`src/rtl/pipe_hazard_ctrl_if.sv`:
```
// rtl/pipe_hazard_ctrl_if.sv - hazard controller bus: stage destination info in, fetch control and counters out
interface pipe_hazard_ctrl_if #(
    parameter int XLEN = 32,
    parameter int AW   = 5
);
    logic [AW-1:0]   id_rs;
    logic [AW-1:0]   id_rt;
    logic            id_use_rs;
    logic            id_use_rt;
    logic [AW-1:0]   ex_rd;
    logic            ex_regwrite;
    logic            ex_memread;
    logic [AW-1:0]   mem_rd;
    logic            mem_regwrite;
    logic [AW-1:0]   wb_rd;
    logic            wb_regwrite;
    logic            br_taken;
    logic [XLEN-1:0] br_target;
    logic [XLEN-1:0] pc;
    logic [4:0]      valid;
    logic            stall;
    logic            flush;
    logic [1:0]      fwd_a;
    logic [1:0]      fwd_b;
    logic [15:0]     stall_cnt;
    logic [15:0]     flush_cnt;
    logic [15:0]     retire_cnt;

    modport master (
        output id_rs, id_rt, id_use_rs, id_use_rt,
        output ex_rd, ex_regwrite, ex_memread,
        output mem_rd, mem_regwrite, wb_rd, wb_regwrite,
        output br_taken, br_target,
        input  pc, valid, stall, flush, fwd_a, fwd_b,
        input  stall_cnt, flush_cnt, retire_cnt
    );

    modport slave (
        input  id_rs, id_rt, id_use_rs, id_use_rt,
        input  ex_rd, ex_regwrite, ex_memread,
        input  mem_rd, mem_regwrite, wb_rd, wb_regwrite,
        input  br_taken, br_target,
        output pc, valid, stall, flush, fwd_a, fwd_b,
        output stall_cnt, flush_cnt, retire_cnt
    );
endinterface

```
`src/rtl/pipe_hazard_ctrl.sv`:
```
// rtl/pipe_hazard_ctrl.sv - 5-stage pipeline hazard control: stall, branch flush, forwarding select, event counters
module pipe_hazard_ctrl #(
    parameter int              XLEN     = 32,
    parameter int              AW       = 5,
    parameter logic [XLEN-1:0] RESET_PC = '0,
    parameter int              BR_STAGE = 3,
    parameter int              FWD_EN   = 1
) (
    input  logic              clk,
    input  logic              reset,
    pipe_hazard_ctrl_if.slave bus
);
    localparam logic [XLEN-1:0] PC_STEP = XLEN'(4);

    logic [XLEN-1:0] pc_q, pc_d;
    logic [4:0]      valid_q, valid_d;
    logic [AW-1:0]   ex_rs_q, ex_rt_q;
    logic [15:0]     stall_cnt_q, flush_cnt_q, retire_cnt_q;
    logic            ex_hit_rs, ex_hit_rt, mem_hit_rs, mem_hit_rt;
    logic            load_use, raw_hazard, stall_w, flush_w;
    logic [1:0]      fwd_a, fwd_b;

    // A producer only matters when its stage is live, it writes, and it is not r0.
    function automatic logic src_hit(input logic [AW-1:0] src, input logic used,
                                     input logic [AW-1:0] rd, input logic wr, input logic live);
        return used & live & wr & (rd != '0) & (rd == src);
    endfunction

    function automatic logic [15:0] sat_inc(input logic [15:0] cnt, input logic en);
        return (en && cnt != 16'hFFFF) ? cnt + 16'd1 : cnt;
    endfunction

    assign ex_hit_rs  = src_hit(bus.id_rs, bus.id_use_rs, bus.ex_rd,  bus.ex_regwrite,  valid_q[2]);
    assign ex_hit_rt  = src_hit(bus.id_rt, bus.id_use_rt, bus.ex_rd,  bus.ex_regwrite,  valid_q[2]);
    assign mem_hit_rs = src_hit(bus.id_rs, bus.id_use_rs, bus.mem_rd, bus.mem_regwrite, valid_q[3]);
    assign mem_hit_rt = src_hit(bus.id_rt, bus.id_use_rt, bus.mem_rd, bus.mem_regwrite, valid_q[3]);

    assign load_use   = valid_q[1] & bus.ex_memread & (ex_hit_rs | ex_hit_rt);
    assign raw_hazard = valid_q[1] & (ex_hit_rs | ex_hit_rt | mem_hit_rs | mem_hit_rt);

    // A taken branch kills the stalled instruction anyway, so flush masks stall.
    assign flush_w = ~reset & bus.br_taken & valid_q[BR_STAGE];
    assign stall_w = ~reset & ~flush_w & ((FWD_EN != 0) ? load_use : raw_hazard);

    // EX operands are matched against the sources latched from ID one cycle earlier.
    assign fwd_a = (FWD_EN == 0) ? 2'b00 :
                   src_hit(ex_rs_q, 1'b1, bus.mem_rd, bus.mem_regwrite, valid_q[3]) ? 2'b01 :
                   src_hit(ex_rs_q, 1'b1, bus.wb_rd,  bus.wb_regwrite,  valid_q[4]) ? 2'b10 : 2'b00;
    assign fwd_b = (FWD_EN == 0) ? 2'b00 :
                   src_hit(ex_rt_q, 1'b1, bus.mem_rd, bus.mem_regwrite, valid_q[3]) ? 2'b01 :
                   src_hit(ex_rt_q, 1'b1, bus.wb_rd,  bus.wb_regwrite,  valid_q[4]) ? 2'b10 : 2'b00;

    always_comb begin
        pc_d    = pc_q + PC_STEP;
        valid_d = {valid_q[3:0], 1'b1};
        if (flush_w) begin
            pc_d                = bus.br_target;
            valid_d[BR_STAGE:1] = '0;
        end else if (stall_w) begin
            pc_d         = pc_q;
            valid_d[1:0] = valid_q[1:0];
            valid_d[2]   = 1'b0;
        end
    end

    always_ff @(posedge clk) begin
        if (reset) begin
            pc_q         <= RESET_PC;
            valid_q      <= '0;
            ex_rs_q      <= '0;
            ex_rt_q      <= '0;
            stall_cnt_q  <= '0;
            flush_cnt_q  <= '0;
            retire_cnt_q <= '0;
        end else begin
            pc_q         <= pc_d;
            valid_q      <= valid_d;
            ex_rs_q      <= bus.id_rs;
            ex_rt_q      <= bus.id_rt;
            stall_cnt_q  <= sat_inc(stall_cnt_q, stall_w);
            flush_cnt_q  <= sat_inc(flush_cnt_q, flush_w);
            retire_cnt_q <= sat_inc(retire_cnt_q, valid_q[4]);
        end
    end

    assign bus.pc         = pc_q;
    assign bus.valid      = valid_q;
    assign bus.stall      = stall_w;
    assign bus.flush      = flush_w;
    assign bus.fwd_a      = fwd_a;
    assign bus.fwd_b      = fwd_b;
    assign bus.stall_cnt  = stall_cnt_q;
    assign bus.flush_cnt  = flush_cnt_q;
    assign bus.retire_cnt = retire_cnt_q;
endmodule

```
`src/flat_wrapper.sv`:
```
// flat-port wrapper written by rule: the top's interface ports become plain ports
module pipe_hazard_ctrl_flat 
#(
    parameter int              XLEN     = 32,
    parameter int              AW       = 5,
    parameter logic [XLEN-1:0] RESET_PC = '0,
    parameter int              BR_STAGE = 3,
    parameter int              FWD_EN   = 1
)
  (clk, reset, bus_id_rs, bus_id_rt, bus_id_use_rs, bus_id_use_rt, bus_ex_rd, bus_ex_regwrite, bus_ex_memread, bus_mem_rd, bus_mem_regwrite, bus_wb_rd, bus_wb_regwrite, bus_br_taken, bus_br_target, bus_pc, bus_valid, bus_stall, bus_flush, bus_fwd_a, bus_fwd_b, bus_stall_cnt, bus_flush_cnt, bus_retire_cnt);
  pipe_hazard_ctrl_if #(.XLEN(XLEN), .AW(AW)) bus_i ();
  input  logic clk;
  input  logic reset;
  input wire logic [$bits(bus_i.id_rs)-1:0] bus_id_rs;
  input wire logic [$bits(bus_i.id_rt)-1:0] bus_id_rt;
  input wire logic [$bits(bus_i.id_use_rs)-1:0] bus_id_use_rs;
  input wire logic [$bits(bus_i.id_use_rt)-1:0] bus_id_use_rt;
  input wire logic [$bits(bus_i.ex_rd)-1:0] bus_ex_rd;
  input wire logic [$bits(bus_i.ex_regwrite)-1:0] bus_ex_regwrite;
  input wire logic [$bits(bus_i.ex_memread)-1:0] bus_ex_memread;
  input wire logic [$bits(bus_i.mem_rd)-1:0] bus_mem_rd;
  input wire logic [$bits(bus_i.mem_regwrite)-1:0] bus_mem_regwrite;
  input wire logic [$bits(bus_i.wb_rd)-1:0] bus_wb_rd;
  input wire logic [$bits(bus_i.wb_regwrite)-1:0] bus_wb_regwrite;
  input wire logic [$bits(bus_i.br_taken)-1:0] bus_br_taken;
  input wire logic [$bits(bus_i.br_target)-1:0] bus_br_target;
  output wire logic [$bits(bus_i.pc)-1:0] bus_pc;
  output wire logic [$bits(bus_i.valid)-1:0] bus_valid;
  output wire logic [$bits(bus_i.stall)-1:0] bus_stall;
  output wire logic [$bits(bus_i.flush)-1:0] bus_flush;
  output wire logic [$bits(bus_i.fwd_a)-1:0] bus_fwd_a;
  output wire logic [$bits(bus_i.fwd_b)-1:0] bus_fwd_b;
  output wire logic [$bits(bus_i.stall_cnt)-1:0] bus_stall_cnt;
  output wire logic [$bits(bus_i.flush_cnt)-1:0] bus_flush_cnt;
  output wire logic [$bits(bus_i.retire_cnt)-1:0] bus_retire_cnt;
  assign bus_i.id_rs = bus_id_rs;
  assign bus_i.id_rt = bus_id_rt;
  assign bus_i.id_use_rs = bus_id_use_rs;
  assign bus_i.id_use_rt = bus_id_use_rt;
  assign bus_i.ex_rd = bus_ex_rd;
  assign bus_i.ex_regwrite = bus_ex_regwrite;
  assign bus_i.ex_memread = bus_ex_memread;
  assign bus_i.mem_rd = bus_mem_rd;
  assign bus_i.mem_regwrite = bus_mem_regwrite;
  assign bus_i.wb_rd = bus_wb_rd;
  assign bus_i.wb_regwrite = bus_wb_regwrite;
  assign bus_i.br_taken = bus_br_taken;
  assign bus_i.br_target = bus_br_target;
  assign bus_pc = bus_i.pc;
  assign bus_valid = bus_i.valid;
  assign bus_stall = bus_i.stall;
  assign bus_flush = bus_i.flush;
  assign bus_fwd_a = bus_i.fwd_a;
  assign bus_fwd_b = bus_i.fwd_b;
  assign bus_stall_cnt = bus_i.stall_cnt;
  assign bus_flush_cnt = bus_i.flush_cnt;
  assign bus_retire_cnt = bus_i.retire_cnt;
  pipe_hazard_ctrl #(.XLEN(XLEN), .AW(AW), .RESET_PC(RESET_PC), .BR_STAGE(BR_STAGE), .FWD_EN(FWD_EN)) u_core (.clk(clk), .reset(reset), .bus(bus_i));
endmodule
```
`config.mk`:
```
export PLATFORM = ihp-sg13g2
export DESIGN_NAME = pipe_hazard_ctrl_flat
export DESIGN_NICKNAME = d
export VERILOG_FILES = /design/src/rtl/pipe_hazard_ctrl_if.sv /design/src/rtl/pipe_hazard_ctrl.sv /design/src/flat_wrapper.sv
export SDC_FILE = /design/constraint.sdc
export NUM_CORES = 1
export LEC_CHECK = 0
export BUFFER_PORTS_ARGS = -buffer_cell sg13g2_buf_1
export CAP_MARGIN = 20
export CORE_ASPECT_RATIO = 0.7
export CORE_MARGIN = 30
export CORE_UTILIZATION = 50
export DETAILED_ROUTE_END_ITERATION = 12
export PLACE_DENSITY = 0.88
export SYNTH_ARGS = -nofsm -noshare
export SYNTH_HDL_FRONTEND = slang
export SYNTH_SLANG_ARGS = --single-unit
```
`constraint.sdc`:
```
create_clock -name clk -period 3.3 [get_ports clk]
set_clock_uncertainty 0.2 [all_clocks]
set_input_delay 0.33 -clock clk [delete_from_list [all_inputs] [get_ports clk]]
set_output_delay 0.33 -clock clk [all_outputs]
set_load 0.1 [all_outputs]
```
`ihp-sg13g2_excerpts/config.mk`:
```
# Some lines of ihp-sg13g2/config.mk
# A value set with ?= is a default, which the design's own settings replace.
export DONT_USE_CELLS += \
sg13g2_lgcp_1 \
sg13g2_sighold \
sg13g2_slgcp_1 \
sg13g2_dfrbp_2
export IO_PLACER_V ?= Metal2
export IO_PLACER_H ?= Metal3
export MIN_ROUTING_LAYER    ?= Metal2
export MAX_ROUTING_LAYER    ?= Metal5
```
`ihp-sg13g2_excerpts/tech.lef`:
```
# Some lines of ihp-sg13g2/lef/sg13g2_tech.lef
LAYER Metal1
  TYPE ROUTING ;
  DIRECTION HORIZONTAL ;
  PITCH 0.42 ;
  WIDTH 0.16 ;
END Metal1
LAYER Metal2
  TYPE ROUTING ;
  DIRECTION VERTICAL ;
  PITCH 0.48 ;
  WIDTH 0.20 ;
END Metal2
LAYER Metal3
  TYPE ROUTING ;
  DIRECTION HORIZONTAL ;
  PITCH 0.42 ;
  WIDTH 0.20 ;
END Metal3
LAYER Metal4
  TYPE ROUTING ;
  DIRECTION VERTICAL ;
  PITCH 0.48 ;
  WIDTH 0.20 ;
END Metal4
LAYER Metal5
  TYPE ROUTING ;
  DIRECTION HORIZONTAL ;
  PITCH 0.42 ;
  WIDTH 0.20 ;
END Metal5
# Some lines of ihp-sg13g2/lef/sg13g2_stdcell.lef
SITE CoreSite
  CLASS CORE ;
  SIZE 0.48 BY 3.78 ;
END CoreSite
```
`ihp-sg13g2_excerpts/setRC.tcl`:
```
# Some lines of ihp-sg13g2/setRC.tcl
# Resistance in kohm and capacitance in pF, per um of wire. Final timing uses extracted values instead.
set_layer_rc -layer Metal2 -resistance 2.53519E-03 -capacitance 1.69121E-04
set_layer_rc -layer Metal3 -resistance 1.54329E-03 -capacitance 1.82832E-04
set_layer_rc -layer Metal4 -resistance 6.31424E-04 -capacitance 1.66454E-04
set_layer_rc -layer Metal5 -resistance 6.84051E-04 -capacitance 8.57431E-05
set_wire_rc -signal -resistance 2.07259E-03 -capacitance 1.73072E-04
set_wire_rc -clock -resistance 2.48603E-03 -capacitance 1.44812E-04
```
`ihp-sg13g2_excerpts/cells.lib`:
```
/* An excerpt, not the whole library; the values are those that the flow read. It holds, for a
   selection of cell families, the type with the most total area after synthesis (run 1). It also
   covers part of the worst setup path after synthesis (run 1). Delay tables are given for some arcs
   of that path. Further tables are examples, with their first few index points only. Other cells,
   attributes and tables are omitted. */
/* ihp-sg13g2/lib/sg13g2_stdcell_typ_1p20V_25C.lib */
library (sg13g2_stdcell_typ_1p20V_25C) {
  delay_model : table_lookup;
  capacitive_load_unit (1,pf);
  leakage_power_unit : "1pW";
  time_unit : "1ns";
  voltage_unit : "1V";
  input_threshold_pct_fall : 50;
  input_threshold_pct_rise : 50;
  nom_temperature : 25;
  nom_voltage : 1.2;
  output_threshold_pct_fall : 50;
  output_threshold_pct_rise : 50;
  slew_lower_threshold_pct_fall : 20;
  slew_lower_threshold_pct_rise : 20;
  slew_upper_threshold_pct_fall : 80;
  slew_upper_threshold_pct_rise : 80;
  operating_conditions (sg13g2_stdcell_typ_1p20V_25C) {
    process : 1;
    temperature : 25;
    voltage : 1.2;
  }
  power_lut_template (POWER_7x7ds1) {
    variable_1 : input_transition_time;
    variable_2 : total_output_net_capacitance;
  }
  lu_table_template (TIMING_DELAY_7x7ds1) {
    variable_1 : input_net_transition;
    variable_2 : total_output_net_capacitance;
  }
  power_lut_template (passive_POWER_7x1ds1) {
    variable_1 : input_transition_time;
  }
  cell (sg13g2_a21oi_1) {
    area : 9.072;
    cell_leakage_power : 114.477;
    pin (Y) {
      direction : "output";
      function : "!((A1*A2)+B1)";
      max_capacitance : 0.3;
    }
    pin (A1) {
      direction : "input";
      capacitance : 0.00301392;
      rise_capacitance : 0.00298592;
      fall_capacitance : 0.00304192;
    }
    pin (A2) {
      direction : "input";
      capacitance : 0.00304949;
      rise_capacitance : 0.00309582;
      fall_capacitance : 0.00300316;
    }
    pin (B1) {
      direction : "input";
      capacitance : 0.00287829;
      rise_capacitance : 0.0029488;
      fall_capacitance : 0.00280779;
    }
  }
  cell (sg13g2_buf_4) {
    area : 14.5152;
    pin (X) {
      direction : "output";
      function : "A";
      max_capacitance : 1.2;
      timing () {
        related_pin : "A";
        timing_sense : positive_unate;
        timing_type : combinational;
        cell_rise (TIMING_DELAY_7x7ds1) {
          index_1 ("0.0186, 0.0966, 0.174, 0.3294, 0.6408, 1.263, 2.5074");
          index_2 ("0.001, 0.0936, 0.156, 0.2592, 0.432, 0.72, 1.2");
          values ( \
            "0.0708627, 0.146472, 0.190494, 0.262318, 0.382614, 0.582578, 0.915767", \
            "0.112562, 0.189354, 0.233147, 0.305124, 0.425221, 0.625319, 0.958699", \
            "0.142069, 0.221334, 0.264958, 0.336668, 0.456993, 0.657009, 0.989728", \
            "0.186016, 0.270647, 0.313167, 0.384914, 0.504516, 0.704125, 1.03711", \
            "0.250398, 0.343617, 0.387176, 0.458528, 0.576566, 0.774763, 1.10751", \
            "0.343592, 0.452729, 0.497676, 0.567669, 0.685707, 0.882699, 1.21466", \
            "0.476174, 0.609273, 0.659483, 0.731131, 0.84833, 1.04444, 1.3752" \
          );
        }
      }
    }
    pin (A) {
      direction : "input";
      capacitance : 0.00370215;
      rise_capacitance : 0.0038592;
      fall_capacitance : 0.00354511;
    }
  }
  cell (sg13g2_dfrbpq_1) {
    area : 48.9888;
    cell_leakage_power : 510.516;
    pin (Q) {
      direction : "output";
      function : "IQ";
      max_capacitance : 0.3;
    }
    pin (CLK) {
      direction : "input";
      capacitance : 0.00276968;
      rise_capacitance : 0.00296935;
      fall_capacitance : 0.00253673;
      internal_power () {
        rise_power (passive_POWER_7x1ds1) {
          index_1 ("0.0186, 0.0966");
          values ( \
            "0.0110468, 0.0106605" \
          );
        }
      }
    }
    pin (D) {
      direction : "input";
      capacitance : 0.00141962;
      rise_capacitance : 0.00140953;
      fall_capacitance : 0.00142972;
    }
    pin (RESET_B) {
      direction : "input";
      capacitance : 0.00508666;
      rise_capacitance : 0.00509659;
      fall_capacitance : 0.00507838;
    }
    ff (IQ,IQN) {
      clear : "RESET_B'";
      clocked_on : "CLK";
      next_state : "D";
    }
  }
  cell (sg13g2_nor2_1) {
    area : 7.2576;
    cell_leakage_power : 82.9235;
    pin (Y) {
      direction : "output";
      function : "!(A+B)";
      max_capacitance : 0.3;
      internal_power () {
        related_pin : "B";
        rise_power (POWER_7x7ds1) {
          index_1 ("0.0186, 0.0966, 0.174");
          index_2 ("0.001, 0.0234");
          values ( \
            "0.00214703, 0.00254861", \
            "0.00206685, 0.00230515", \
            "0.00221496, 0.00228389" \
          );
        }
      }
    }
    pin (A) {
      direction : "input";
      capacitance : 0.00304068;
      rise_capacitance : 0.00301218;
      fall_capacitance : 0.00306918;
    }
    pin (B) {
      direction : "input";
      capacitance : 0.00291906;
      rise_capacitance : 0.00299277;
      fall_capacitance : 0.00284534;
    }
  }
  cell (sg13g2_nor4_1) {
    area : 10.8864;
    pin (Y) {
      direction : "output";
      function : "!(A+B+C+D)";
      max_capacitance : 0.3;
      timing () {
        related_pin : "A";
        timing_sense : negative_unate;
        timing_type : combinational;
        cell_rise (TIMING_DELAY_7x7ds1) {
          index_1 ("0.0186, 0.0966, 0.174, 0.3294, 0.6408, 1.263, 2.5074");
          index_2 ("0.001, 0.0234, 0.039, 0.0648, 0.108, 0.18, 0.3");
          values ( \
            "0.11587, 0.382602, 0.56597, 0.868755, 1.37557, 2.22015, 3.62772", \
            "0.141161, 0.408673, 0.592505, 0.895954, 1.40331, 2.24826, 3.6561", \
            "0.158012, 0.427982, 0.612178, 0.915749, 1.42368, 2.26837, 3.67606", \
            "0.18102, 0.462158, 0.646941, 0.950795, 1.46273, 2.30383, 3.71338", \
            "0.208862, 0.519243, 0.710474, 1.01744, 1.52613, 2.37165, 3.78028", \
            "0.236476, 0.607658, 0.814623, 1.13724, 1.65633, 2.50466, 3.91235", \
            "0.267911, 0.735866, 0.97832, 1.33281, 1.88841, 2.76148, 4.1777" \
          );
        }
      }
    }
    pin (A) {
      direction : "input";
      capacitance : 0.00298675;
      rise_capacitance : 0.0029524;
      fall_capacitance : 0.00302109;
    }
    pin (B) {
      direction : "input";
      capacitance : 0.003003;
      rise_capacitance : 0.00299387;
      fall_capacitance : 0.00301212;
    }
    pin (C) {
      direction : "input";
      capacitance : 0.00297233;
      rise_capacitance : 0.00298617;
      fall_capacitance : 0.00295848;
    }
    pin (D) {
      direction : "input";
      capacitance : 0.00283259;
      rise_capacitance : 0.00292446;
      fall_capacitance : 0.00274073;
    }
  }
  cell (sg13g2_o21ai_1) {
    area : 9.072;
    cell_leakage_power : 126.64;
    pin (Y) {
      direction : "output";
      function : "!((A1+A2)*B1)";
      max_capacitance : 0.3;
    }
    pin (A1) {
      direction : "input";
      capacitance : 0.00337155;
      rise_capacitance : 0.00346418;
      fall_capacitance : 0.00327892;
    }
    pin (A2) {
      direction : "input";
      capacitance : 0.0033406;
      rise_capacitance : 0.00352754;
      fall_capacitance : 0.00315366;
    }
    pin (B1) {
      direction : "input";
      capacitance : 0.00320963;
      rise_capacitance : 0.00329962;
      fall_capacitance : 0.00311964;
    }
  }
  cell (sg13g2_xor2_1) {
    area : 14.5152;
    cell_leakage_power : 184.817;
    pin (X) {
      direction : "output";
      function : "(A^B)";
      max_capacitance : 0.3;
    }
    pin (A) {
      direction : "input";
      capacitance : 0.00574527;
      rise_capacitance : 0.00581365;
      fall_capacitance : 0.00567688;
    }
    pin (B) {
      direction : "input";
      capacitance : 0.00513561;
      rise_capacitance : 0.00521677;
      fall_capacitance : 0.00505445;
    }
  }
}
```
# Word-level counts from Yosys, hierarchy flattened
# Index checks and enable logic that the tools add are counted.
# classes
addsub,4
eq_ne,10
mux,8
n_bitwise,25
reduce_logical,8
# op_table
op,n
$mux 32,2
$add 16x1->16 const B,3
$ne 16x16->1 const B,3
$add 32x3->32 const B,1
$eq 5x5->1,6
$and 1x1->1,22
$reduce_bool 5->1,3
$mux 2,4
$logic_and 1x1->1,3
$reduce_or 3->1,1
$mux 1,2
$ne 2x2->1 const B,1
$not 1->1,2
$reduce_or 2->1,1
$or 1x1->1,1
# totals
regBits,95
in_bits,66
out_inout_bits,91
wordCells,66

# Logic depth before layout (Yosys ltp)
# Gate-level depths: netlist (run 1).
# logic_depth
ltp_word,9
depth_mapped,11
mapped_depth_nobuf,7

# Least setup slack after synthesis (run 1)
# No wires, ideal clock.
# synth_timing
kind,flip-flop to output port
start,"reg u_core.valid_q[3], in the netlist u_core.bus.valid[3]"
end,out bus_fwd_a[1]
t_arrival_ps,3020
required_ps,2770
setup_slack_ps,-250
stages_incl_launch_ff,5
n_path_buf,1
cell_sequence,dfrbpq_1 -> buf_4 -> nand3_1 -> nor4_1 -> nor4_1
# synth_between
elab_chain_cells,4
# synth_lines
item,line_no,source
start: declaration,pipe_hazard_ctrl.sv:16,"logic [4:0] valid_q, valid_d;"
start signal: assignment,pipe_hazard_ctrl.sv:77,valid_q <= valid_d;
$and 1x1->1 (3 in series),pipe_hazard_ctrl.sv:26,return used & live & wr & (rd != '0) & (rd == src);
$mux 2,pipe_hazard_ctrl.sv:47,"src_hit(ex_rs_q, 1'b1, bus.mem_rd, bus.mem_regwrite, valid_q[3]) ? 2'b01 :"
end: declaration,flat_wrapper.sv:31,output wire logic [$bits(bus_i.fwd_a)-1:0] bus_fwd_a;
# No other way between the ends.

# Worst setup path in the final report (run 1)
# layout_timing
start,in bus_id_rs[4]
end,"reg u_core.pc_q[11], in the netlist u_core.bus.pc[11]"
# layout_between
elab_chain_cells,6
# layout_lines
item,line_no,source
start: declaration,flat_wrapper.sv:14,input wire logic [$bits(bus_i.id_rs)-1:0] bus_id_rs;
$eq 5x5->1,pipe_hazard_ctrl.sv:26,
$and 1x1->1,pipe_hazard_ctrl.sv:26,
$or 1x1->1,pipe_hazard_ctrl.sv:38,assign load_use = valid_q[1] & bus.ex_memread & (ex_hit_rs | ex_hit_rt);
$and 1x1->1,pipe_hazard_ctrl.sv:38,
$and 1x1->1,pipe_hazard_ctrl.sv:43,assign stall_w = ~reset & ~flush_w & ((FWD_EN != 0) ? load_use : raw_hazard);
$ne 2x2->1 (no source line),-,
end signal: assignment,pipe_hazard_ctrl.sv:76,pc_q <= pc_d;
end: declaration,pipe_hazard_ctrl.sv:15,"logic [XLEN-1:0] pc_q, pc_d;"
# No other way between the ends.
# A chain may end at the register's enable or synchronous reset.

# Cells and area after synthesis (run 1), for the excerpt's cell types
# synth_cells_by_type
lib_cell,n,area_um2
dfrbpq_1,95,4653.9
nor2_1,75,544.3
xor2_1,36,522.5
a21oi_1,55,499.0
o21ai_1,42,381.0
nor4_1,21,228.6
buf_4,7,101.6
other types (27),323,3291.0
all cells,654,10222.0

# Slew, load and delay along the worst setup path after synthesis (run 1)
# No wires, ideal clock.
# synth_launch
kind,flip-flop to output port
launch_clk_at_ns,0.0000
# synth_arcs
lib_cell,arc,edge_in_out,input_slew_ns,output_load_pF,cell_delay_ns,t_out_ns
dfrbpq_1,CLK -> Q,rise -> rise,0.0000,0.1039,0.4358,0.4358
buf_4,A -> X,rise -> rise,0.4256,0.0232,0.2269,0.6626
nand3_1,A -> Y,rise -> fall,0.0574,0.0060,0.0886,0.7512
nor4_1,A -> Y,fall -> rise,0.0796,0.1030,1.3380,2.0892
nor4_1,A -> Y,rise -> fall,1.7198,0.1000,0.9304,3.0196
# synth_path_end
t_arrival_ns,3.0196
required_ns,2.7700
setup_slack_ns,-0.2496

==> results.yml, run 1 <==
outcome:
  run_status: "finished, violations left"
  failed_checks: "fanout limit"
clocking:
  root_buffer: "sg13g2_buf_8"
  cts-root-to-sink-buffers: 2
  clock_tree.htree_level_count: 4
  clock_latency_ps: 290
  numCtsBuffers: 17
  clk_slew_on_worst_s_h_paths_ps: 30
  post_cts.repair.setup_buffers: 0
  post_cts_resized: 0
  postCtsHoldBufs: 4
  cts_sinks: 95
  cts_tree: "built"
floorplan:
  placement_rows: 31
  die_area_sq_um: 41480
  floorplan.initialDensity_pct: 51.19
  ios: 157
  die_width_microns: 230.9
  core_sq_um: 19970
  die_height_microns: 179.6
  floorplan.tapcells: 0
cells_and_area:
  post-route-util_pct: 63.86
  finish.net_count: 996
  diodes: 0
  final_design_area_no_fill_sq_um: 12750
  final-seq-area_sq_um: 4654
  layout-drive-gt1-share_pct: 2.368
  fillerInstances: 1014
  syn2layout_area_growth_pct: 24.74
  multi_input_gate_area_in_the_final_layout_sq_um: 4986
synthesis:
  syn-cell-area_sq_um: 10220
  synth_cells: 654
  yosysWarnings: 1
  syn_avg_cell_area_sq_um: 15.63
  yosysSeqAreaShare_pct: 45.53
  ys_seq_elements: 95
  netlist-cell-type-count: 34
timing:
  final-setup-viol-count: 0
  rsz0062_at_grt: "no"
  maxSlewHeadroom_pct: 81.28
  max_freq_mhz: 416.3
  worstMarginPinSlew_ps: 469.3
  drv_fanout: 1
  finalMaxSlewViolations: 0
  fin_crit_ps: 2402
  timing.final.hold_violations: 0
  fin_crit_sh_pct: 72.80
placement:
  io_buffers: 156
  finalWeightedCongestion: 0.5988
  placement.cell_area_sq_um: 11930
  hpwlAfterDp_microns: 21010
power:
  comb_power_share_pct: 5.5
  power.share.clock_pct: 37.8
  power.net_switching_mw: 0.4532
  switching_share_pct: 16.17
  power_density_nw_per_um2: 219.8
  p_int_mw: 2.350
  ir_worst_vdd_v: 0.003625
  power_leakage_nw: 515.6
  seq_power_share_pct: 56.7
  post-layout-total-power_mw: 2.803
global_route:
  grt_max_degree: 17
  number_of_global_route_vias_before_repair: 5570
  grt_antenna_before_repair: 0
  globalRouteOverflowTotal: 0
  grt_first_pass_wirelength_microns: 38460
  globalRouteTotalUtil_pct: 8.063
worst_setup_path:
  critical_register_to_register_path_startpoint: "u_core.bus.pc[6]"
  crit_start: "bus_id_rs[4]"
  timing.critical_path.required_ps: 3260
  r2r_depth: 7
  critPathArrivalTime_ps: 2360
  worst-r2r-setup-slack_ps: 1170
  path_max_fanout: 8
  worstReg2RegEnd: "u_core.bus.pc[28]"
  timing.critical_path.from_type: "input pin"
  worst_setup_path_end_kind: "register"
  timing.setup.critical_path_class: "in -> reg"
min_path:
  min-delay-path-class: "in -> reg"
  min_delay_worst_endpoint: "u_core.ex_rs_q[1]"
  min-delay-start: "bus_id_rs[1]"
  hold_depth: 2
route:
  post_drt_via_cell_ratio: 5.871
  initialDrtViolationCount: 333
  detail_route.first_pass.iterations: 4
  drt_drc_violations_left: 0
  finalWirelength_microns: 25130
  route.vias.total: 5454
  detail-route-antenna-nets: 0
  wl_per_cell_microns: 27.05
job:
  maxCapViolCount: 0
## critical path, cell delays in order
cell,delay (ps)
sg13g2_dlygate4sd3_1,360
sg13g2_buf_1,90
sg13g2_xor2_1,110
sg13g2_nor4_1,200
sg13g2_a22oi_1,270
sg13g2_or2_1,170
sg13g2_inv_1,70
sg13g2_buf_1,170
sg13g2_buf_1,190
sg13g2_buf_1,190
sg13g2_o21ai_1,100
sg13g2_a21oi_1,110
## power groups by stage
stage | Combinational (mW) | Sequential, mW | Clock (mW)
after floorplan | 0.0660 | 1.64 | 0
final | 0.154 | 1.59 | 1.06
after global placement | 0.143 | 1.60 | 0
after detailed placement | 0.147 | 1.60 | 0
after global routing | 0.167 | 1.59 | 1.12
after CTS | 0.150 | 1.59 | 1.07
## cells in the mapped netlist
cell	n	area, sq um
sg13g2_dfrbpq_1	95	4654
sg13g2_or4_1	7	101.6
sg13g2_a221oi_1	9	130.6
sg13g2_nor2_1	75	544.3
sg13g2_nand4_1	27	293.9
sg13g2_xnor2_1	20	290.3
sg13g2_or3_2	1	14.52
sg13g2_nand3_1	29	263.1
sg13g2_nand3b_1	4	50.80
sg13g2_mux2_1	11	199.6
sg13g2_tiehi	1	7.258
sg13g2_buf_1	24	174.2
sg13g2_and3_1	6	76.20
sg13g2_nor3_2	1	16.33
sg13g2_buf_2	7	63.50
sg13g2_buf_4	7	101.6
sg13g2_buf_8	4	94.35
sg13g2_and2_1	23	208.7
sg13g2_inv_1	26	141.5
sg13g2_nand2_2	1	10.89
sg13g2_nor4_1	21	228.6
sg13g2_or3_1	3	38.10
sg13g2_a21oi_1	55	499.0
sg13g2_or2_1	12	108.9
sg13g2_a22oi_1	8	86.79
sg13g2_nand2_1	39	283.0
sg13g2_o21ai_1	42	381.0
sg13g2_a21o_1	7	88.91
sg13g2_and4_1	10	145.2
sg13g2_nor2b_1	22	199.6
sg13g2_xor2_1	36	522.5
sg13g2_nor3_1	18	163.3
sg13g2_nor4_2	1	21.77
sg13g2_nand2b_1	2	18.14
## metrics by stage
stage / instances / TNS [ps] / hold slack (ps) / worst slack, ps
floorplan: 748 / -499.2 / 216.1 / -249.6
finish: 929 / 0 / 28.79 / 897.6
global route: 929 / 0 / 5.566 / 791.4
global placement: 907 / 0 / 94.24 / 1168
CTS: 929 / 0 / 5.627 / 939.7
detailed placement: 907 / 0 / 93.76 / 997.7
## worst max-delay path by stage
stage | endpoint | slack (ps) | cells after the start
floorplan | bus_fwd_a[1] | -250 | 4
global placement | u_core.bus.pc[13] | 1170 | 11
detailed placement | u_core.bus.pc[11] | 1000 | 11
CTS | bus_stall | 940 | 8
global route | u_core.bus.pc[11] | 790 | 12
finish | u_core.bus.pc[11] | 900 | 12
## cell type report
cell class / instances / share of cell area, %
inverters: 26 / 1.110
flip-flops and latches: 95 / 36.50
clock buffers: 17 / 5.876
clock inverters: 1 / 0.04269
multi-input cells: 490 / 39.10
repair buffers: 205 / 11.97
tie cells: 95 / 5.407
## registers in the layout, indices dropped and copies added (netlist names)
signal / cells
u_core.bus.stall_cnt: 16
u_core.ex_rs_q: 5
u_core.bus.pc: 32
u_core.bus.flush_cnt: 16
u_core.bus.retire_cnt: 16
u_core.bus.valid: 5
u_core.ex_rt_q: 5
## placed cells by master, fill, tap and decap left out
cell type             count
sg13g2_buf_1            200
sg13g2_dfrbpq_1          95
sg13g2_tiehi             95
sg13g2_nor2_1            75
sg13g2_a21oi_1           55
sg13g2_o21ai_1           42
sg13g2_nand2_1           39
sg13g2_xor2_1            36
sg13g2_nand3_1           29
sg13g2_inv_1             27
sg13g2_nand4_1           27
sg13g2_and2_1            23
sg13g2_nor2b_1           22
sg13g2_nor4_1            21
sg13g2_xnor2_1           20
sg13g2_nor3_1            18
sg13g2_buf_16            16
sg13g2_or2_1             12
sg13g2_mux2_1            11
sg13g2_and4_1            10
sg13g2_a221oi_1           9
sg13g2_a22oi_1            8
sg13g2_or4_1              7
sg13g2_a21o_1             7
sg13g2_and3_1             6
sg13g2_nand3b_1           4
sg13g2_dlygate4sd3_1      4
sg13g2_or3_1              3
sg13g2_nand2b_1           2
sg13g2_nor4_2             1
sg13g2_or3_2              1
sg13g2_nor3_2             1
sg13g2_nand2_2            1
sg13g2_buf_8              1
sg13g2_buf_2              1
## per-layer routing
metal   routed length, microns  global-route usage, %  vias up
Metal2                   12530                  19.00     2502
Metal5                       7                      0        -
Metal1                       -                      -     2817
Metal4                     516                 0.1622        4
Metal3                   12080                  13.75      131
## logic make-up (layout without fill, tap and decap cells)
kind of cell    after synthesis  after routing  share of synthesized area (%)
buf+inv                      68            249                          5.627
other cells                   1             95                        0.07100
simple gates                302            302                          27.26
compound gates              121            121                          11.61
xor+xnor                     56             56                          7.952
mux                          11             11                          1.952
flops                        95             95                          45.53
No activity file was read; power rests on OpenSTA's default activity.
==> run 2, diff against run 1 <==
Settings changed: CORE_UTILIZATION 50 to 49, PLACE_DENSITY 0.88 to 0.9.
Clock period 3.3 ns to 2.1 ns, I/O delays scaled along.
==> run 2 against run 1 <==
Critical endpoint is now bus_stall. The run still ends with fanout limit unresolved. Design area up 6.4%. Die area up 1.4%. Largest power group unchanged. Setup slack worse by 760 ps. Largest cell class unchanged. Register-to-register slack worse by 910 ps.
==> results.yml, run 2 (same netlist as run 1, synthesis figures left out) <==
timing:
  fin_crit_sh_pct: 93.67
  drv_fanout: 1
  final-setup-viol-count: 0
  worstMarginPinSlew_ps: 464.2
  timing.final.hold_violations: 0
  max_freq_mhz: 508.4
  rsz0062_at_grt: "no"
  finalMaxSlewViolations: 0
  fin_crit_ps: 1967
  maxSlewHeadroom_pct: 81.49
outcome:
  run_status: "finished, violations left"
  failed_checks: "fanout limit"
worst_setup_path:
  critPathArrivalTime_ps: 1560
  path_max_fanout: 8
  timing.critical_path.required_ps: 1690
  worst-path-buf-inv: 4
  critical-path-top-cell-by-count: "sg13g2_buf_2"
  critical_path.cell_chain: "nand3_1 > or3_1 > or2_2 > inv_2 > buf_2 > buf_2 > buf_8"
  timing.critical_path.slowest_stage_cell: "sg13g2_or3_1"
  timing.setup.critical_path_class: "reg -> out"
  timing.critical_path.from_type: "register"
  cpPeakStageDelay_ps: 220
  largest_delay_share_family_worst_path: "simple AND/OR/NAND/NOR gates"
  worst_setup_path_end_kind: "primary output"
clocking:
  numCtsBuffers: 17
  root_buffer: "sg13g2_buf_8"
  post_cts.repair.setup_buffers: 0
  clk_slew_on_worst_s_h_paths_ps: 30
  cts_tree: "built"
  clock_tree.htree_level_count: 4
  clock_latency_ps: 300
  cts-root-to-sink-buffers: 2
  cts_sinks: 95
route:
  finalWirelength_microns: 26410
  initialDrtViolationCount: 302
  detail-route-antenna-nets: 0
  route.vias.total: 5690
  post_drt_via_cell_ratio: 5.753
  detail_route.first_pass.iterations: 4
  drt_drc_violations_left: 0
  wl_per_cell_microns: 26.70
global_route:
  globalRouteOverflowTotal: 0
  number_of_global_route_vias_before_repair: 5749
  globalRouteTotalUtil_pct: 8.254
  grt_max_degree: 17
  grt_antenna_before_repair: 0
  grt_first_pass_wirelength_microns: 40260
cells_and_area:
  most_common_cell_after_layout_fill_and_taps_aside: "sg13g2_buf_1"
  syn2layout_area_growth_pct: 32.68
  final_design_area_no_fill_sq_um: 13560
  layout-drive-gt1-share_pct: 3.640
  layout.cells.most_common_list: "220 x sg13g2_buf_1, 95 x sg13g2_tiehi, 94 x sg13g2_dfrbpq_1"
  largest_reg_flops: 32
  post-route-util_pct: 67.17
  diodes: 0
  finish.net_count: 1042
floorplan:
  die_height_microns: 180.8
  core_sq_um: 20190
  floorplan.tapcells: 0
  die_area_sq_um: 42070
  die_width_microns: 232.6
  floorplan.initialDensity_pct: 50.62
  ios: 157
  placement_rows: 31
placement:
  hpwlAfterDp_microns: 20740
  finalWeightedCongestion: 0.5616
  io_buffers: 156
  placement.cell_area_sq_um: 12100
power:
  power_leakage_nw: 487.1
  ir_worst_vdd_v: 0.008316
  post-layout-total-power_mw: 4.566
  power_density_nw_per_um2: 336.7
min_path:
  min-delay-path-class: "in -> reg"
job:
  maxCapViolCount: 0
-- run 2: path summary, 6_finish.rpt --
check / from / to / slack (ps) / depth (start not counted)
max reg2reg: u_core.bus.pc[5] / u_core.bus.pc[31] / 260 / 7
max: u_core.bus.valid[2] / bus_stall / 130 / 7
min reg2reg: u_core.bus.valid[2] / u_core.bus.valid[3] / 100 / 1
min: bus_br_target[11] / u_core.bus.pc[11] / 20 / 4
-- run 2: what timing repair did --
item,in CTS,in global routing
hold buffers,37,0
cloned,0,0
gates resized for setup,1,2
endpoints found under the hold margin,37,0
setup endpoints to repair,1,1
-- run 2: layout make-up --
class / count / area [sq um]
fill: 1004 / 6630
multi-input combinational: 490 / 5031
sequential: 95 / 4656
timing repair buffer: 251 / 2186
clock buffer: 31 / 851.0
tie: 95 / 689.5
inverter: 26 / 143.3
clock inverter: 1 / 5.443
-- run 2: metal layers --
metal / vias to the layer above / wire length [microns] / track usage [%]
Metal2: 2553 / 14280 / 21.14
Metal4: 0 / 1316 / 0.4596
Metal5: - / 0 / 0
Metal3: 214 / 10810 / 12.39
Metal1: 2923 / - / -
-- run 2: tightest hold or removal path, cell delays in order --
cell and delay (ps):
sg13g2_buf_1 50, sg13g2_and2_1 70, sg13g2_o21ai_1 90, sg13g2_a21oi_1 60
-- run 2: through the flow --
step	std cells	hold slack, ps	TNS, ps	worst slack [ps]
2_1_floorplan	748	96.13	-238.0	-119.0
3_3_place_gp	920	88.33	0	197.6
3_5_place_dp	920	95.17	0	112.7
4_1_cts	989	4.250	0	49.31
5_1_grt	989	18.99	0	22.61
6_report	989	22.48	0	132.9
-- run 2: report_power, final --
part	internal, mW	switching, mW	total (mW)
combinational	0.107	0.174	0.281
sequential	2.48	0.0178	2.50
clock	1.22	0.572	1.79
total	3.80	0.764	4.57
==> run 3, diff against run 2 <==
Settings changed: ABC_CLOCK_PERIOD_IN_PS set to 1900, CORE_UTILIZATION 49 to 50, CTS_BUF_LIST set to sg13g2_buf_2 sg13g2_buf_4 sg13g2_buf_8, PLACE_DENSITY 0.9 to 0.88.
Clock period 2.1 ns to 1.9 ns, I/O delays scaled along.
==> run 3 against run 2 <==
Register-to-register slack got worse by 170 ps. Sequential share of layout area rose by 1.5 points. Sequential power rose by 10%. Sequential cell count did not move. Highest routed layer unchanged. Setup slack got worse by 92 ps. Via count fell by 3.1%. Die area fell by 1.4%. Core utilization fell by 1.6 points. The flow still finishes with violations (fanout limit). Wire length barely moved. Clock power fell by 26%.
==> results.yml, run 3 (same netlist as run 1, synthesis figures left out) <==
outcome:
  run_status: "finished, violations left"
  failed_checks: "fanout limit"
timing:
  finalMaxSlewViolations: 0
  fin_crit_ps: 1859
  worstMarginPinSlew_ps: 471.7
  rsz0062_at_grt: "no"
  final-setup-viol-count: 0
  max_freq_mhz: 537.9
  drv_fanout: 1
  fin_crit_sh_pct: 97.85
  maxSlewHeadroom_pct: 81.19
  final.hold.worst_slack_ps: 23.61
  timing.final.hold_violations: 0
route:
  route.vias.total: 5513
  wl_per_cell_microns: 27.05
  metal4_wirelength_microns: 599
  initialDrtViolationCount: 384
  metal3RoutedLength_microns: 12560
  detail-route-antenna-nets: 0
  post_drt_via_cell_ratio: 5.649
  drt_drc_violations_left: 0
  detail_route.first_pass.iterations: 4
  finalWirelength_microns: 26400
  routedLengthmetal2_microns: 13240
worst_setup_path:
  timing.critical_path.slowest_stage_cell: "sg13g2_dlygate4sd3_1"
  critical_register_to_register_path_startpoint: "u_core.bus.valid[2]"
  r2r_depth: 7
  timing.critical_path.required_ps: 1810
  cpPeakStageDelay_ps: 400
  worst_setup_path_end_kind: "register"
  timing.setup.critical_path_class: "in -> reg"
  worst-r2r-setup-slack_ps: 90
  worst-path-buf-inv: 4
  path_max_fanout: 8
  largest_delay_share_family_worst_path: "buffers and inverters"
  worstReg2RegEnd: "u_core.bus.valid[1]"
  critical-path-top-cell-by-count: "sg13g2_buf_1"
  critical_path.cell_chain: "buf_1 > xor2_1 > nor4_1 > a22oi_1 > or2_1 > buf_2 > buf_1 > a221oi_1 > dlygate4sd3_1"
  critPathArrivalTime_ps: 1770
  timing.critical_path.from_type: "input pin"
placement:
  numPlacedInstances: 924
  hpwlAfterDp_microns: 21550
  finalWeightedCongestion: 0.5888
  io_buffers: 156
clocking:
  clk_slew_on_worst_s_h_paths_ps: 30
  clock_latency_ps: 230
  numCtsBuffers: 17
  cts_tree: "built"
  clock_tree.htree_level_count: 4
  root_buffer: "sg13g2_buf_8"
  cts-root-to-sink-buffers: 2
  post_cts.repair.setup_buffers: 0
  cts_sinks: 95
cells_and_area:
  post-route-util_pct: 65.61
  final-seq-area_sq_um: 4688
  most_common_cell_after_layout_fill_and_taps_aside: "sg13g2_buf_1"
  layout-drive-gt1-share_pct: 7.684
  diodes: 0
  multi_input_gate_area_in_the_final_layout_sq_um: 5049
  layout.cells.most_common_list: "206 x sg13g2_buf_1, 95 x sg13g2_tiehi, 76 x sg13g2_dfrbpq_1"
  syn2layout_area_growth_pct: 28.15
  fillerInstances: 1029
  largest_reg_flops: 32
  layout.cells.non_filler: 976
  finish.net_count: 1029
floorplan:
  die_width_microns: 230.9
  ios: 157
  die_area_sq_um: 41480
  floorplan.initialDensity_pct: 51.19
  placement_rows: 31
  core_sq_um: 19970
  die_height_microns: 179.6
  floorplan.tapcells: 0
power:
  switching_share_pct: 17.00
  ir_worst_vdd_v: 0.002729
  power.share.clock_pct: 30.2
  seq_power_share_pct: 63.1
  power_leakage_nw: 489.7
  power_density_nw_per_um2: 334.4
  power.net_switching_mw: 0.7446
  comb_power_share_pct: 6.7
  p_int_mw: 3.635
global_route:
  globalRouteOverflowTotal: 0
  grt_antenna_before_repair: 0
  grt_first_pass_wirelength_microns: 39640
  globalRouteTotalUtil_pct: 8.412
  grt_max_degree: 17
  number_of_global_route_vias_before_repair: 5800
job:
  maxCapViolCount: 0
min_path:
  min-delay-start: "bus_br_target[26]"
  hold_depth: 4
  min_delay_worst_endpoint: "u_core.bus.pc[26]"
  min-delay-path-class: "in -> reg"
run 3: layout make-up:
cell class | count | share of cell area [%]
Sequential cell | 95 | 35.79
Clock inverter | 1 | 0.04155
Timing Repair Buffer | 238 | 15.22
Tie cell | 95 | 5.263
Multi-Input combinational cell | 490 | 38.55
Inverter | 26 | 1.108
Clock buffer | 31 | 4.030
run 3: repair_timing:
action                                  CTS  global route
gates resized for setup                   0             5
hold endpoints to repair                 19             0
hold buffers                             20             0
endpoints found under the setup margin    0             3
run 3: power groups by stage:
stage	clock (mW)	sequential (mW)	combinational [mW]
finish	1.32	2.76	0.294
global route	1.43	2.76	0.317
CTS	1.35	2.76	0.286
detailed placement	0	2.79	0.259
global placement	0	2.79	0.254
floorplan	0	2.85	0.117
run 3: routing by layer:
metal	vias to the layer above	track usage, %	part of all wire (%)
Metal4	0	0.01081	2.3
Metal2	2502	20.19	50
Metal3	107	14.19	48
Metal1	2904	-	-
Metal5	-	0	0
run 3: metrics by stage:
stage	instance area, sq um	setup TNS, ps	setup WS (ps)	total power [mW]
2_1_floorplan	10990	-598.0	-299.0	2.962
3_3_place_gp	12220	0	127.4	3.041
3_5_place_dp	12220	0	33.73	3.047
4_1_cts	13080	0	23.10	4.394
5_1_grt	13100	0	1.074	4.508
6_report	13100	0	40.78	4.380
run 3: worst max path at each step:
stage                              from  slack [ps]                  endpoint  depth (start not counted)
CTS                 u_core.bus.valid[3]          20                 bus_stall                          8
finish                     bus_ex_rd[0]          40       u_core.bus.valid[1]                          9
detailed placement         bus_ex_rd[0]          30  u_core.bus.stall_cnt[14]                         10
floorplan           u_core.bus.valid[3]        -300              bus_fwd_a[1]                          4
global placement           bus_ex_rd[0]         130   u_core.bus.stall_cnt[5]                          9
global route               bus_ex_rd[0]           1       u_core.bus.valid[1]                          9
run 3: worst reg2reg max path: cells and delay by family, from the launching register on:
family	cells	stage delay [ps]
AND/OR/NAND/NOR	3	490
buffers and inverters	3	650
flip-flops	1	210
AO/OA/AOI/OAI	1	140
